$ cat config.mk
export PLATFORM = ihp-sg13g2
export DESIGN_NAME = mcu_cycle_timer
export DESIGN_NICKNAME = d
export VERILOG_FILES = /design/src/rtl/mcu_cycle_timer.sv
export SDC_FILE = /design/constraint.sdc
export NUM_CORES = 1
export LEC_CHECK = 0
export BUFFER_PORTS_ARGS = -buffer_cell sg13g2_buf_2
export CAP_MARGIN = 5
export CORE_MARGIN = 18
export CORE_UTILIZATION = 50
export DETAILED_ROUTE_END_ITERATION = 12
export PLACE_DENSITY_LB_ADDON = 0.05
export SYNTH_ARGS = -nofsm -noshare
export SYNTH_HDL_FRONTEND = slang
export SYNTH_SLANG_ARGS = --single-unit
$ cat constraint.sdc
create_clock -name clk_in -period 1.4 [get_ports clk_in]
set_clock_uncertainty 0.2 [all_clocks]
set_input_delay 0.07 -clock clk_in [delete_from_list [all_inputs] [get_ports clk_in]]
set_output_delay 0.07 -clock clk_in [all_outputs]
set_load 0.03 [all_outputs]
$ cat src/rtl/mcu_cycle_timer.sv
// Machine-cycle timing controller: sequences S1P1..S6P2 from a prescaled clock,
// with wait-state stretching, idle entry/exit and deferred prescale reloads.
module mcu_cycle_timer #(
    parameter int unsigned RESET_DIV = 0,
    parameter int unsigned DIV_W     = 4
) (
    input  logic             clk_in,
    input  logic             rst,
    input  logic [DIV_W-1:0] div_cfg,
    input  logic             div_load,
    output logic             div_ack,
    input  logic             idle_req,
    input  logic             wake,
    input  logic             wait_req,
    output logic             phase_tick,
    output logic             mc_start,
    output logic [2:0]       state,
    output logic             phase,
    output logic             idle
);

    localparam logic       FSM_RUN    = 1'b0;
    localparam logic       FSM_IDLE   = 1'b1;
    localparam logic [2:0] LAST_STATE = 3'd5;

    logic             fsm;
    logic [DIV_W-1:0] pre_cnt;
    logic [DIV_W-1:0] div_q;
    logic [DIV_W-1:0] div_pend;
    logic             pend_flag;
    logic             tick;
    logic             boundary;

    always_comb begin
        tick     = (fsm == FSM_RUN) && (pre_cnt == div_q);
        boundary = tick && (state == LAST_STATE) && phase;
    end

    always_ff @(posedge clk_in) begin
        if (rst) begin
            fsm        <= FSM_RUN;
            pre_cnt    <= '0;
            div_q      <= DIV_W'(RESET_DIV);
            div_pend   <= '0;
            pend_flag  <= 1'b0;
            state      <= LAST_STATE;
            phase      <= 1'b1;
            phase_tick <= 1'b0;
            mc_start   <= 1'b0;
            div_ack    <= 1'b0;
            idle       <= 1'b0;
        end else begin
            phase_tick <= 1'b0;
            mc_start   <= 1'b0;
            div_ack    <= 1'b0;
            if (fsm == FSM_IDLE) begin
                pre_cnt <= '0;
                if (div_load) begin
                    div_q   <= div_cfg;
                    div_ack <= 1'b1;
                end
                if (wake) begin
                    fsm  <= FSM_RUN;
                    idle <= 1'b0;
                end
            end else begin
                pre_cnt <= tick ? '0 : pre_cnt + 1'b1;
                if (boundary) begin
                    // A load arriving on the boundary itself beats an older pending value.
                    if (div_load)
                        div_q <= div_cfg;
                    else if (pend_flag)
                        div_q <= div_pend;
                    pend_flag <= 1'b0;
                    div_ack   <= div_load | pend_flag;
                    if (idle_req) begin
                        fsm  <= FSM_IDLE;
                        idle <= 1'b1;
                    end else if (!wait_req) begin
                        state      <= '0;
                        phase      <= 1'b0;
                        phase_tick <= 1'b1;
                        mc_start   <= 1'b1;
                    end
                end else begin
                    if (div_load) begin
                        div_pend  <= div_cfg;
                        pend_flag <= 1'b1;
                    end
                    if (tick) begin
                        phase_tick <= 1'b1;
                        if (phase) begin
                            state <= state + 3'd1;
                            phase <= 1'b0;
                        end else begin
                            phase <= 1'b1;
                        end
                    end
                end
            end
        end
    end

endmodule

# [Word-level counts from Yosys, hierarchy flattened]
# Cells that the tools add are included.
# Widths: inputs -> output; s select.
[classes] multipliers=0 eq_ne=7 mux=32 addsub=2 reduce_logical=17 shift=0 magnitude_cmp=0 div=0 n_bitwise=3
[op_table] operator="$mux 1" n=22
[op_table] operator="$mux 4" n=5
[op_table] operator="$mux 3" n=5
[op_table] operator="$reduce_bool 2->1" n=5
[op_table] operator="$reduce_and 3->1" n=3
[op_table] operator="$ne 2x2->1 const B" n=4
[op_table] operator="$reduce_or 3->1" n=2
[op_table] operator="$reduce_and 5->1" n=1
[op_table] operator="$add 4x1->4 const B" n=1
[op_table] operator="$eq 4x4->1" n=1
[op_table] operator="$reduce_and 4->1" n=1
[op_table] operator="$add 3x1->3 const B" n=1
[op_table] operator="$eq 3x3->1 const B" n=1
[op_table] operator="$logic_and 1x1->1" n=3
[op_table] operator="$ne 3x3->1 const B" n=1
[op_table] operator="$not 1->1" n=2
[op_table] operator="$reduce_and 2->1" n=1
[op_table] operator="$reduce_or 2->1" n=1
[op_table] operator="$or 1x1->1" n=1
[word_totals] ram_bits=0 word_cells=72 out_inout_bits=8 latch_bits=0 reg_bits=22 in_bits=10 rom_bits=0 n_memories=0

# [Depth between registers and ports, before layout]
# Gate-level depths: netlist of run 1.
[logic_depth] depth_word=6 depth_mapped=7 ltp_nobuf=5

# [Worst setup path before layout of run 1]
# Ideal clock, no wire load.
[synth_path] kind="register -> register" startpoint="register pre_cnt[0]" endpoint="register state[1]" path_buffers=2 setup_ns=0.123 setup_slack_ns=0.002 required_ns=1.077 synth_period_minus_slack_ns=1.398 arrival_time_ns=1.075 path_stages_with_launch=8 cell_sequence="dfrbpq_1 xor2_1 or4_1 buf_4 or4_1 buf_4 or4_1 a21oi_1"
[synth_between] elab_chain_len=6 word_cells_on_any_way=10 classes_between="eq/ne (3); mux (1); reduce/logical (6)"
[synth_lines] element="from (decl)" line="27" source="logic [DIV_W-1:0] pre_cnt;"
[synth_lines] element="from (signal assigned)" line="67" source="pre_cnt <= tick ? '0 : pre_cnt + 1'b1;"
[synth_lines] element="$eq 4x4->1 *" line="35" source="tick = (fsm == FSM_RUN) && (pre_cnt == div_q);"
[synth_lines] element="$logic_and 1x1->1 *" line="35"
[synth_lines] element="$logic_and 1x1->1 (2 in series)" line="36" source="boundary = tick && (state == LAST_STATE) && phase;"
[synth_lines] element="$ne 2x2->1 (no source line) / $reduce_bool 2->1 (equally long branches)"
[synth_lines] element="$reduce_and 5->1 (no source line)"
[synth_lines] element="to (signal assigned)" line="93" source="state <= state + 3'd1;"
[synth_lines] element="to (decl)" line="17" source="output logic [2:0] state,"
# Mark *: on every way between the ends. The rest lies on a longest branch, timed or not.
# A chain may end at the register's enable or synchronous reset.

# [Worst setup path in the final report of run 1]
[layout_path] startpoint="register div_q[0]" endpoint="register state[1]"
[layout_between] elab_chain_len=6 word_cells_on_any_way=10 classes_between="eq/ne (3); mux (1); reduce/logical (6)"
[layout_lines] element="from (decl)" line="28" source="logic [DIV_W-1:0] div_q;"
[layout_lines] element="from (signal assigned)" line="43" source="div_q <= DIV_W'(RESET_DIV);"
[layout_lines] element="from (signal assigned)" line="59" source="div_q <= div_cfg;"
[layout_lines] element="from (signal assigned)" line="71" source="div_q <= div_cfg;"
[layout_lines] element="$eq 4x4->1 *" line="35"
[layout_lines] element="$logic_and 1x1->1 *" line="35"
[layout_lines] element="$logic_and 1x1->1 (2 in series)" line="36"
[layout_lines] element="$ne 2x2->1 (no source line) / $reduce_bool 2->1 (equally long branches)"
[layout_lines] element="$reduce_and 5->1 (no source line)"
# Marks and branches as above.

==> impl_metrics.sql, run 1 <==
INSERT INTO impl_metrics (metric_group, metric, value, unit) VALUES
('outcome', 'outcome', 'complete, but fails checks', ''),
('outcome', 'violations', 'hold timing, setup timing', ''),
('global_routing', 'grt_overflow', '0', ''),
('sta', 'setup_total_negative_slack', '-225', 'ps'),
('global_routing', 'number_of_antenna_violations_at_the_first_check_in_global_routing', '0', ''),
('sta', 'timing.fmax', '681', 'MHz'),
('critical_path', 'cells_along_the_critical_path', 'xor2_1, or4_1, buf_1, or4_1, or4_1, a21oi_1', ''),
('floorplanning', 'design.die.area', '9980', 'um2'),
('sta', 'setup_viol', '7', ''),
('synthesis', 'netlist_instances', '121', ''),
('floorplanning', 'core-area', '3830', 'um2'),
('sta', 'worst_slew_margin_rel', '90.2', '%'),
('clock_tree', 'ctsLongestPathBuffers', '2', ''),
('synthesis', 'syn_area_per_cell', '16.9', 'um2'),
('placement', 'final_weighted_congestion_of_routability_driven_global_placement', '0.459', ''),
('drt', 'postRouteAntennaNets', '0', ''),
('synthesis', 'ys.warnings.count', '1', ''),
('sta', 'timing.final.crit_share', '105', '%'),
('pwr', 'clock_power_share', '7.7', '%'),
('synthesis', 'yosys.cell_types.count', '27', ''),
('synthesis', 'postSynthRegisterBits', '22', ''),
('critical_path', 'timing.critical_path.slowest_stage_cell', 'sg13g2_or4_1', ''),
('global_routing', 'grt_first_pass_wirelength', '5540', 'um'),
('critical_path', 'arrival_time_reported_for_the_critical_path_endpoint', '1350', 'ps'),
('clock_tree', 'clkSlewWorstSetupHoldPaths', '70', 'ps'),
('drt', 'firstDrtPassIters', '4', ''),
('pwr', 'p_leak', '86.0', 'nW'),
('sta', 'grt_setup_unrepaired', 'yes', ''),
('critical_path', 'timing.critical_path.required', '1280', 'ps'),
('sta', 'post_layout_worst_setup_margin', '-69.3', 'ps'),
('global_routing', 'via_count_of_the_first_global_routing_pass', '978', ''),
('floorplanning', 'io-pin-count', '18', ''),
('critical_path', 'cp_common_cell', 'sg13g2_or4_1', ''),
('drt', 'metal4WireLength', '95', 'um'),
('pwr', 'p_total', '2.61', 'mW'),
('pwr', 'power_switching', '833', 'uW'),
('drt', 'detail_route.wl_per_cell', '17.5', 'um'),
('critical_path', 'setup.worst_path.end_class', 'register', ''),
('job', 'cap_viol_max_count', '0', ''),
('layout', 'final_nets', '200', ''),
('pwr', 'p_comb_share', '45.0', '%'),
('placement', 'port_buffers', '17', ''),
('drt', 'top_layer', 'Metal4', ''),
('floorplanning', 'die_w', '99.9', 'um'),
('placement', 'post-place-cells', '166', ''),
('worst_hold_path', 'whs_path_depth', '2', ''),
('floorplanning', 'initial_util', '53.3', '%'),
('synthesis', 'synthesis.area', '2040', 'um2'),
('critical_path', 'setup.worst_path.start_class', 'register', ''),
('critical_path', 'highest_cell_delay_on_the_worst_timing_path', '260', 'ps'),
('pwr', 'power_share_of_the_sequential_group', '47.3', '%'),
('clock_tree', 'numCtsBuffers', '5', ''),
('synthesis', 'yosysSeqAreaShare', '52.8', '%'),
('sta', 'tightest_slew', '247', 'ps'),
('layout', 'antenna_cells', '0', ''),
('floorplanning', 'std_cell_rows', '16', ''),
('clock_tree', 'ctsRootBufferMaster', 'sg13g2_buf_2', ''),
('clock_tree', 'cts_num_sinks', '22', ''),
('critical_path', 'cp_max_fo', '6', ''),
('clock_tree', 'cts_tree', 'built', ''),
('drt', 'detailroute.via_count', '936', ''),
('pwr', 'power.density', '987', 'nW/um2'),
('sta', 'whs', '-163', 'ps'),
('sta', 'minimum_period_implied_by_the_final_worst_setup_slack', '1470', 'ps'),
('floorplanning', 'die_h', '99.9', 'um'),
('placement', 'final_hpwl_dp', '2540', 'um'),
('clock_tree', 'worstSkewPairLatency', '200', 'ps'),
('layout', 'drive_gt1_share', '15.8', '%'),
('sta', 'hold_viol_final', '6', ''),
('sta', 'max_fanout_violation_count', '0', ''),
('pwr', 'switching_share', '32.0', '%');
-- final timing paths --
kind	startpoint	endpoint	slack (ps)
min reg2reg	div_q[2]$_SDFFE_PP0P_	div_q[2]$_SDFFE_PP0P_	110
min	rst	state[1]$_SDFFE_PP0P_	-160
max	div_q[0]$_SDFFE_PP0P_	state[1]$_SDFFE_PP0P_	-70
max reg2reg	div_q[0]$_SDFFE_PP0P_	state[1]$_SDFFE_PP0P_	-70
-- registers in the layout, indices dropped and copies added (netlist names) --
name	cells
pre_cnt	4
idle	1
mc_start	1
phase_tick	1
state	3
div_ack	1
div_pend	4
div_q	4
fsm	1
pend_flag	1
phase	1
-- cells in the final DEF (no fill, tap or decap) --
cell type	count
sg13g2_dlygate4sd3_1	8
sg13g2_buf_1	17
sg13g2_dfrbpq_2	2
sg13g2_dfrbpq_1	20
sg13g2_nand3_1	2
sg13g2_nor3_1	7
sg13g2_nand2b_1	2
sg13g2_nand3b_1	1
sg13g2_and2_1	4
sg13g2_inv_1	17
sg13g2_and4_1	1
sg13g2_or4_1	4
sg13g2_or3_2	1
sg13g2_buf_2	26
sg13g2_mux2_1	4
sg13g2_nor4_1	1
sg13g2_o21ai_1	8
sg13g2_a22oi_1	2
sg13g2_xor2_1	6
sg13g2_tiehi	22
sg13g2_nor3_2	1
sg13g2_nor2b_1	1
sg13g2_a21oi_1	11
sg13g2_a21o_1	2
sg13g2_or2_1	1
sg13g2_xnor2_1	2
sg13g2_nand4_1	1
sg13g2_nand2_1	6
sg13g2_nor2_1	10
-- power by group through the flow --
stage | combinational (mW) | sequential (mW) | clock [mW]
2_1_floorplan | 0.730 | 1.30 | 0
3_3_place_gp | 0.982 | 1.24 | 0
3_5_place_dp | 1.00 | 1.25 | 0
4_1_cts | 1.08 | 1.23 | 0.213
5_1_grt | 1.30 | 1.25 | 0.240
6_report | 1.17 | 1.23 | 0.202
-- cells in the mapped netlist --
master           number  area (um2)
sg13g2_mux2_1         4        72.6
sg13g2_a22oi_1        2        21.7
sg13g2_nand2b_1       2        18.1
sg13g2_and2_1         4        36.3
sg13g2_dfrbpq_1      22        1080
sg13g2_nor2_1        10        72.6
sg13g2_xnor2_1        2        29.0
sg13g2_tiehi          1        7.26
sg13g2_nand3_1        2        18.1
sg13g2_nand4_1        1        10.9
sg13g2_buf_8          1        23.6
sg13g2_or4_1          4        58.1
sg13g2_o21ai_1        8        72.6
sg13g2_inv_1         15        81.6
sg13g2_nor4_1         1        10.9
sg13g2_or3_2          1        14.5
sg13g2_nor2b_1        1        9.07
sg13g2_or2_1          1        9.07
sg13g2_nor3_1         8        72.6
sg13g2_and4_1         1        14.5
sg13g2_a21o_1         2        25.4
sg13g2_buf_1          2        14.5
sg13g2_a21oi_1       11        99.8
sg13g2_nand3b_1       1        12.7
sg13g2_nand2_1        6        43.5
sg13g2_buf_4          2        29.0
sg13g2_xor2_1         6        87.1
-- metal layers --
metal	GRT usage, %	vias up
Metal1	-	537
Metal2	14.6	382
Metal3	7.48	17
Metal4	0	0
Metal5	0	-
-- critical path, delay by kind of cell (launching register included) --
family          cells  cell delay, ps
simple gates        3             680
compound gates      1              60
xor+xnor            1             110
buf+inv             1              90
flops               1             210
-- what timing repair did --
action / CTS / global route
pin swaps: 3 / 6
endpoints found under the hold margin: 17 / 6
resized for setup: 1 / 5
setup buffers: 5 / 4
setup endpoints to repair: 6 / 13
-- kinds of logic (layout without fill, tap and decap cells) --
family                 count (synthesis)  in the layout  synth area share (%)
flip-flops                            22             22                  52.8
AND/OR/NAND/NOR                       43             43                  19.6
multiplexers                           4              4                  3.55
AO/OA/AOI/OAI                         23             23                  10.7
buffers and inverters                 20             68                  7.28
XOR/XNOR                               8              8                  5.68
other                                  1             22                 0.355
-- metrics by stage --
step                      area (um2)  hold slack [ps]  worst slack, ps  utilization [%]
after floorplan                 2200            -77.3             2.27                -
after global placement          2370             41.3            -3.18             61.9
after detailed placement        2370             47.6            -28.4             61.9
after CTS                       2600             -169            -33.5             67.8
after global routing            2640             -185             -122             68.9
final                           2640             -163            -69.3             68.9
-- cell type report --
cell class | count | area, um2
clock buffer | 5 | 45.4
sequential | 22 | 1080
timing repair buffer | 46 | 445
clock inverter | 2 | 10.9
fill | 204 | 1190
multi-input combinational | 78 | 816
tie | 22 | 160
inverter | 15 | 81.6
No activity file was read; power rests on OpenSTA's default activity.
==> run 2, diff against run 1 <==
--- a/config.mk
+++ b/config.mk
@@ -5,12 +5,14 @@
 export SDC_FILE = /design/constraint.sdc
 export NUM_CORES = 1
 export LEC_CHECK = 0
+export ABC_CLOCK_PERIOD_IN_PS = 1400
 export BUFFER_PORTS_ARGS = -buffer_cell sg13g2_buf_2
 export CAP_MARGIN = 5
 export CORE_MARGIN = 18
 export CORE_UTILIZATION = 50
 export DETAILED_ROUTE_END_ITERATION = 12
-export PLACE_DENSITY_LB_ADDON = 0.05
+export GPL_ROUTABILITY_DRIVEN = 0
+export PLACE_DENSITY = 0.76
 export SYNTH_ARGS = -nofsm -noshare
 export SYNTH_HDL_FRONTEND = slang
 export SYNTH_SLANG_ARGS = --single-unit
==> run 2 against run 1 <==
Net effect:
- the flow finishes with violations (setup timing)
- cell count rose by 2.1%
- worst hold slack improved by 280 ps
- combinational power rose by 6%
- sequential share of layout area fell by 0.67 points
- critical endpoint is now div_q[0]$_SDFFE_PP0P_
- largest cell class unchanged
- highest routed layer unchanged
==> impl_metrics.sql, run 2 (synthesized netlist as in run 1, its figures left out) <==
INSERT INTO impl_metrics (metric_group, metric, value, unit) VALUES
('outcome', 'outcome', 'complete, but fails checks', ''),
('outcome', 'violations', 'setup timing', ''),
('floorplanning', 'tap-cell-count', '0', ''),
('sta', 'number_of_pins_exceeding_their_max_slew_limit_in_the_final_report', '0', ''),
('floorplanning', 'core-area', '3830', 'um2'),
('layout', 'final_nets', '204', ''),
('layout', 'fin_cells', '194', ''),
('placement', 'post-place-cells', '166', ''),
('floorplanning', 'std_cell_rows', '16', ''),
('pwr', 'ir_worst_vdd', '16.2', 'mV'),
('layout', 'commonest_non_fill_non_tap_cells_in_the_layout', '25 x sg13g2_buf_2, 22 x sg13g2_tiehi, 21 x sg13g2_buf_1, 18 x sg13g2_dfrbpq_1, 17 x sg13g2_inv_1', ''),
('clock_tree', 'ctsRootBufferMaster', 'sg13g2_buf_2', ''),
('floorplanning', 'io-pin-count', '18', ''),
('sta', 'timing.fmax', '696', 'MHz'),
('global_routing', 'grt_util_all_layers', '5.46', '%'),
('global_routing', 'grt_overflow', '0', ''),
('global_routing', 'metal2_use_gr', '15.1', '%'),
('drt', 'postRouteAntennaNets', '0', ''),
('sta', 'timing.final.crit_share', '103', '%'),
('clock_tree', 'cts_num_sinks', '22', ''),
('layout', 'fin_util', '70.3', '%'),
('layout', 'antenna_cells', '0', ''),
('clock_tree', 'clkSlewWorstSetupHoldPaths', '60', 'ps'),
('sta', 'tightest_slew', '246', 'ps'),
('sta', 'hold_viol_final', '0', ''),
('global_routing', 'via_count_of_the_first_global_routing_pass', '979', ''),
('clock_tree', 'cts_tree', 'built', ''),
('floorplanning', 'design.die.area', '9980', 'um2'),
('pwr', 'p_total', '2.68', 'mW'),
('job', 'cap_viol_max_count', '0', ''),
('layout', 'drive_gt1_share', '17.5', '%'),
('sta', 'grt_setup_unrepaired', 'yes', ''),
('floorplanning', 'initial_util', '53.3', '%'),
('global_routing', 'grt_start_max_net_pins', '9', ''),
('sta', 'worst_slew_margin_rel', '90.2', '%'),
('floorplanning', 'die_w', '99.9', 'um'),
('placement', 'final_hpwl_dp', '2520', 'um'),
('clock_tree', 'ctsLongestPathBuffers', '2', ''),
('clock_tree', 'numCtsBuffers', '5', ''),
('layout', 'layout.cell_area.non_filler', '2690', 'um2'),
('critical_path', 'setup.worst_path.end_class', 'register', ''),
('placement', 'port_buffers', '17', ''),
('critical_path', 'timing.critical_path.required', '1280', 'ps'),
('layout', 'layout-area-overhead-vs-synth', '31.8', '%'),
('global_routing', 'gr-max-usage-layer', 'Metal2', ''),
('drt', 'wirelength', '3560', 'um'),
('drt', 'per_cell_via_count_in_the_routed_design', '4.95', ''),
('clock_tree', 'htree_num_levels', '2', ''),
('clock_tree', 'worstSkewPairLatency', '200', 'ps'),
('drt', 'route.detailed.drc', '0', ''),
('drt', 'firstDrtPassIters', '4', ''),
('layout', 'n_fill_cell', '190', ''),
('sta', 'max_fanout_violation_count', '0', ''),
('critical_path', 'cp_max_fo', '5', ''),
('sta', 'post_layout_worst_setup_margin', '-35.8', 'ps'),
('sta', 'minimum_period_implied_by_the_final_worst_setup_slack', '1440', 'ps'),
('global_routing', 'number_of_antenna_violations_at_the_first_check_in_global_routing', '0', ''),
('global_routing', 'gr-usage-metal3', '7.67', '%'),
('worst_hold_path', 'min-delay-path-class', 'register to register', ''),
('sta', 'setup_viol', '5', ''),
('critical_path', 'setup.worst_path.start_class', 'register', ''),
('layout', 'top_regs', 'div_pend: 4 flops, div_q: 4 flops, pre_cnt: 4 flops', ''),
('pwr', 'p_leak', '85.5', 'nW'),
('drt', 'detail_route.wl_per_cell', '18.4', 'um'),
('layout', 'leading_cell_type_in_the_layout_fill_and_taps_excluded', 'sg13g2_buf_2', ''),
('drt', 'initialDrtViolationCount', '62', ''),
('placement', 'total_placed_instance_area', '2370', 'um2'),
('drt', 'detailroute.via_count', '960', ''),
('global_routing', 'grt_first_pass_wirelength', '5690', 'um'),
('critical_path', 'critical_path_class', 'register to register', ''),
('pwr', 'power.density', '995', 'nW/um2'),
('global_routing', 'grt.metal4_usage', '0', '%'),
('floorplanning', 'die_h', '99.9', 'um'),
('critical_path', 'arrival_time_reported_for_the_critical_path_endpoint', '1310', 'ps');
==> run 2: critical path, stage by stage (launching register included) <==
cell and delay [ps]:
sg13g2_dfrbpq_1 200, sg13g2_xor2_1 110, sg13g2_or4_1 280, sg13g2_buf_1 110, sg13g2_or3_2 180, sg13g2_a21o_2 170
sg13g2_a21oi_1 80
==> run 2: repair_timing <==
item | 4_1_cts | 5_1_grt
resized for setup | 3 | 6
endpoints found under the setup margin | 13 | 13
hold buffers | 9 | 0
hold endpoints to repair | 18 | 0
pin swaps | 5 | 5
setup buffers | 7 | 5
==> run 2: layer usage <==
metal / vias to the layer above / wire length, um
Metal1: 543 / -
Metal5: - / 0
Metal4: 0 / 39
Metal3: 10 / 1410
Metal2: 407 / 2120
==> run 2: worst paths after layout <==
path	cells past startpoint	from	slack, ps	end
worst min-delay path	2	div_q[1]$_SDFFE_PP0P_	120	div_q[1]$_SDFFE_PP0P_
worst max register to register	6	pre_cnt[0]$_SDFF_PP0_	-40	div_q[0]$_SDFFE_PP0P_
worst min register to register	2	div_q[1]$_SDFFE_PP0P_	120	div_q[1]$_SDFFE_PP0P_
worst max-delay path	6	pre_cnt[0]$_SDFF_PP0_	-40	div_q[0]$_SDFFE_PP0P_
==> run 2: report_power, final <==
group	internal (mW)	switching [mW]
Combinational	0.579	0.657
Sequential	1.15	0.0861
Clock	0.0758	0.136
Total	1.80	0.878
==> run 2: stage by stage <==
| stage | TNS [ps] | hold slack, ps | setup WS, ps |
|---|---|---|---|
| finish | -122 | 120 | -35.8 |
| global route | -849 | 146 | -88.2 |
| CTS | -43.3 | 113 | -15.0 |
| detailed placement | -142 | 46.0 | -26.0 |
| global placement | 0 | 40.3 | 1.40 |
| floorplan | 0 | -77.3 | 2.27 |
==> run 2: layout make-up <==
type / count / area [um2] / share of cell area (%)
Clock buffer: 5 / 45.4 / 1.68
Inverter: 15 / 81.6 / 3.03
Clock inverter: 2 / 10.9 / 0.404
Timing Repair Buffer: 50 / 481 / 17.9
Sequential cell: 22 / 1090 / 40.3
Multi-Input combinational cell: 78 / 829 / 30.8
Tie cell: 22 / 160 / 5.93
==> run 3, diff against run 2 <==
--- a/config.mk
+++ b/config.mk
@@ -12,7 +12,8 @@
 export CORE_UTILIZATION = 50
 export DETAILED_ROUTE_END_ITERATION = 12
 export GPL_ROUTABILITY_DRIVEN = 0
-export PLACE_DENSITY = 0.76
+export PLACE_DENSITY = 0.79
+export SETUP_SLACK_MARGIN = 0.02
 export SYNTH_ARGS = -nofsm -noshare
 export SYNTH_HDL_FRONTEND = slang
 export SYNTH_SLANG_ARGS = --single-unit
==> run 3 against run 2 <==
Net effect:
- the flow still finishes with violations (setup timing)
- die area did not move
- combinational power barely moved
- global-route usage rose by 0.52 points
- via count rose by 7.5%
- sequential power barely moved
- worst hold slack got worse by 10 ps
- flip-flop and latch count did not move
- cell count fell by 1.0%
- critical path depth rose by 1
- first-iteration DRC count rose by 47%
- critical path type unchanged
==> impl_metrics.sql, run 3 (synthesized netlist as in run 1, its figures left out) <==
INSERT INTO impl_metrics (metric_group, metric, value, unit) VALUES
('outcome', 'outcome', 'complete, but fails checks', ''),
('outcome', 'violations', 'setup timing', ''),
('sta', 'whs', '110', 'ps'),
('placement', 'port_buffers', '17', ''),
('clock_tree', 'ctsLongestPathBuffers', '2', ''),
('sta', 'grt_setup_unrepaired', 'yes', ''),
('layout', 'layout-area-overhead-vs-synth', '33.7', '%'),
('layout', 'top_regs', 'div_pend: 4 flops, div_q: 4 flops, pre_cnt: 4 flops', ''),
('sta', 'minimum_period_implied_by_the_final_worst_setup_slack', '1450', 'ps'),
('critical_path', 'crit_path_end', 'div_pend[0]$_SDFFE_PP0P_', ''),
('pwr', 'internal_power', '1.80', 'mW'),
('critical_path', 'path_depth', '7', ''),
('clock_tree', 'cts_num_sinks', '22', ''),
('pwr', 'ir_worst_vdd', '12.7', 'mV'),
('critical_path', 'setup.worst_path.end_class', 'register', ''),
('pwr', 'power_share_of_the_sequential_group', '45.8', '%'),
('floorplanning', 'die_w', '99.9', 'um'),
('critical_path', 'cp_max_fo', '4', ''),
('clock_tree', 'worstSkewPairLatency', '200', 'ps'),
('floorplanning', 'die_h', '99.9', 'um'),
('floorplanning', 'design.die.area', '9980', 'um2'),
('sta', 'setup_viol', '10', ''),
('drt', 'route.detailed.drc', '0', ''),
('job', 'cap_viol_max_count', '0', ''),
('critical_path', 'worst-r2r-cell-count', '7', ''),
('global_routing', 'number_of_antenna_violations_at_the_first_check_in_global_routing', '0', ''),
('layout', 'final_nets', '202', ''),
('pwr', 'p_leak', '83.4', 'nW'),
('placement', 'final_hpwl_dp', '2590', 'um'),
('worst_hold_path', 'min-delay-path-class', 'register to register', ''),
('critical_path', 'arrival_time_reported_for_the_critical_path_endpoint', '1350', 'ps'),
('clock_tree', 'htree_num_levels', '2', ''),
('sta', 'hold_viol_final', '0', ''),
('sta', 'number_of_pins_exceeding_their_max_slew_limit_in_the_final_report', '0', ''),
('critical_path', 'cp_common_cell', 'sg13g2_buf_2', ''),
('critical_path', 'ff2ff_setup_slack', '-50', 'ps'),
('global_routing', 'grt_start_max_net_pins', '9', ''),
('drt', 'metal3WireLength', '1420', 'um'),
('critical_path', 'timing.critical_path.required', '1300', 'ps'),
('clock_tree', 'cts_tree', 'built', ''),
('critical_path', 'crit-reg2reg-launch', 'div_q[3]$_SDFFE_PP0P_', ''),
('drt', 'total_routed_wire_length_on_the_metal2_layer', '2420', 'um'),
('critical_path', 'timing.critical_path.slowest_stage_cell', 'sg13g2_or4_1', ''),
('sta', 'max_fanout_violation_count', '0', ''),
('clock_tree', 'ctsRootBufferMaster', 'sg13g2_buf_2', ''),
('layout', 'antenna_cells', '0', ''),
('global_routing', 'grt_overflow', '0', ''),
('critical_path', 'cells_along_the_critical_path', 'xor2_1, or4_1, buf_2, o21ai_1, buf_2, mux2_1, and2_1', ''),
('critical_path', 'gate_family_responsible_for_the_most_delay_along_the_worst_path', 'simple AND/OR/NAND/NOR gates', ''),
('clock_tree', 'numCtsBuffers', '5', ''),
('pwr', 'p_total', '2.72', 'mW'),
('drt', 'firstDrtPassIters', '4', ''),
('layout', 'leading_cell_type_in_the_layout_fill_and_taps_excluded', 'sg13g2_buf_2', ''),
('global_routing', 'via_count_of_the_first_global_routing_pass', '961', ''),
('critical_path', 'crit-reg2reg-capture', 'div_pend[0]$_SDFFE_PP0P_', ''),
('floorplanning', 'tap-cell-count', '0', ''),
('critical_path', 'highest_cell_delay_on_the_worst_timing_path', '260', 'ps'),
('critical_path', 'crit_path_start', 'div_q[3]$_SDFFE_PP0P_', ''),
('sta', 'setup_total_negative_slack', '-328', 'ps'),
('layout', 'fin_util', '71.3', '%'),
('drt', 'per_cell_via_count_in_the_routed_design', '5.38', ''),
('pwr', 'p_comb_share', '46.5', '%'),
('pwr', 'switching_share', '33.9', '%'),
('sta', 'timing.fmax', '688', 'MHz'),
('drt', 'metal4WireLength', '151', 'um'),
('drt', 'detail_route.wl_per_cell', '20.8', 'um'),
('drt', 'postRouteAntennaNets', '0', ''),
('floorplanning', 'std_cell_rows', '16', ''),
('clock_tree', 'clkSlewWorstSetupHoldPaths', '60', 'ps'),
('pwr', 'clock_power_share', '7.7', '%'),
('floorplanning', 'initial_util', '53.3', '%'),
('critical_path', 'setup.worst_path.start_class', 'register', ''),
('layout', 'commonest_non_fill_non_tap_cells_in_the_layout', '26 x sg13g2_buf_2, 22 x sg13g2_tiehi, 17 x sg13g2_inv_1, 17 x sg13g2_dfrbpq_1, 14 x sg13g2_buf_1', ''),
('floorplanning', 'io-pin-count', '18', ''),
('drt', 'initialDrtViolationCount', '91', ''),
('critical_path', 'critical_path_class', 'register to register', ''),
('drt', 'detailroute.via_count', '1032', ''),
('pwr', 'power_switching', '922', 'uW'),
('floorplanning', 'core-area', '3830', 'um2'),
('layout', 'fin_cells', '192', ''),
('sta', 'post_layout_worst_setup_margin', '-54.2', 'ps'),
('drt', 'wirelength', '3990', 'um'),
('layout', 'drive_gt1_share', '20.3', '%'),
('global_routing', 'grt_first_pass_wirelength', '6140', 'um'),
('sta', 'timing.final.crit_share', '104', '%'),
('sta', 'worst_slew_margin_rel', '88.9', '%'),
('pwr', 'power.density', '995', 'nW/um2'),
('placement', 'post-place-cells', '163', ''),
('critical_path', 'path_buf_inv', '2', ''),
('sta', 'tightest_slew', '280', 'ps'),
('global_routing', 'grt_util_all_layers', '5.98', '%');
[run 3: worst min-delay path by stage]
stage	cells past startpoint	start	endpoint	slack, ps
floorplan	1	rst	state[1]$_SDFFE_PP0P_	-80
global placement	2	rst	state[1]$_SDFFE_PP0P_	40
detailed placement	2	rst	state[1]$_SDFFE_PP0P_	50
CTS	2	rst	state[1]$_SDFFE_PP0P_	-170
global route	2	div_q[0]$_SDFFE_PP0P_	div_q[0]$_SDFFE_PP0P_	130
finish	2	div_q[0]$_SDFFE_PP0P_	div_q[0]$_SDFFE_PP0P_	110
[run 3: metrics by stage]
step / cell area, um2 / setup slack, ps
2_1_floorplan: 2200 / 20.3
3_3_place_gp: 2350 / 5.56
3_5_place_dp: 2350 / -29.3
4_1_cts: 2630 / -39.4
5_1_grt: 2730 / -137
6_report: 2730 / -54.2
[run 3: cell type report]
cell class	count	area (um2)
clock buffers	5	45.4
tie cells	22	160
flip-flops and latches	22	1090
repair buffers	48	504
fillers	193	1100
inverters	15	81.6
clock inverters	2	10.9
multi-input cells	78	844
[run 3: per-layer routing]
layer	vias up	share of wire (%)	global-route usage [%]
Metal5	-	0	0
Metal4	0	3.8	0.202
Metal3	36	35	7.29
Metal2	456	61	17.8
Metal1	540	-	-
[run 3: repair_timing]
action                                  CTS  global route
setup buffers                             6             5
hold buffers                             10             3
resized for setup                         4             9
pin swaps                                 9             7
endpoints found under the hold margin    18             5
endpoints found under the setup margin    9            16
[run 3: tightest hold or removal path: cells and delay by family (launching register included)]
| family | cells | cell delay [ps] |
|---|---|---|
| AO/OA/AOI/OAI | 1 | 50 |
| buffers and inverters | 1 | 40 |
| flip-flops | 1 | 200 |
[run 3: power groups by stage]
stage                     registers [mW]  logic (mW)  clock network, mW
after floorplan                     1.31       0.730                  0
after global placement              1.24       0.966                  0
after detailed placement            1.25       0.993                  0
after CTS                           1.23        1.10              0.216
after global routing                1.26        1.38              0.244
final                               1.25        1.26              0.208
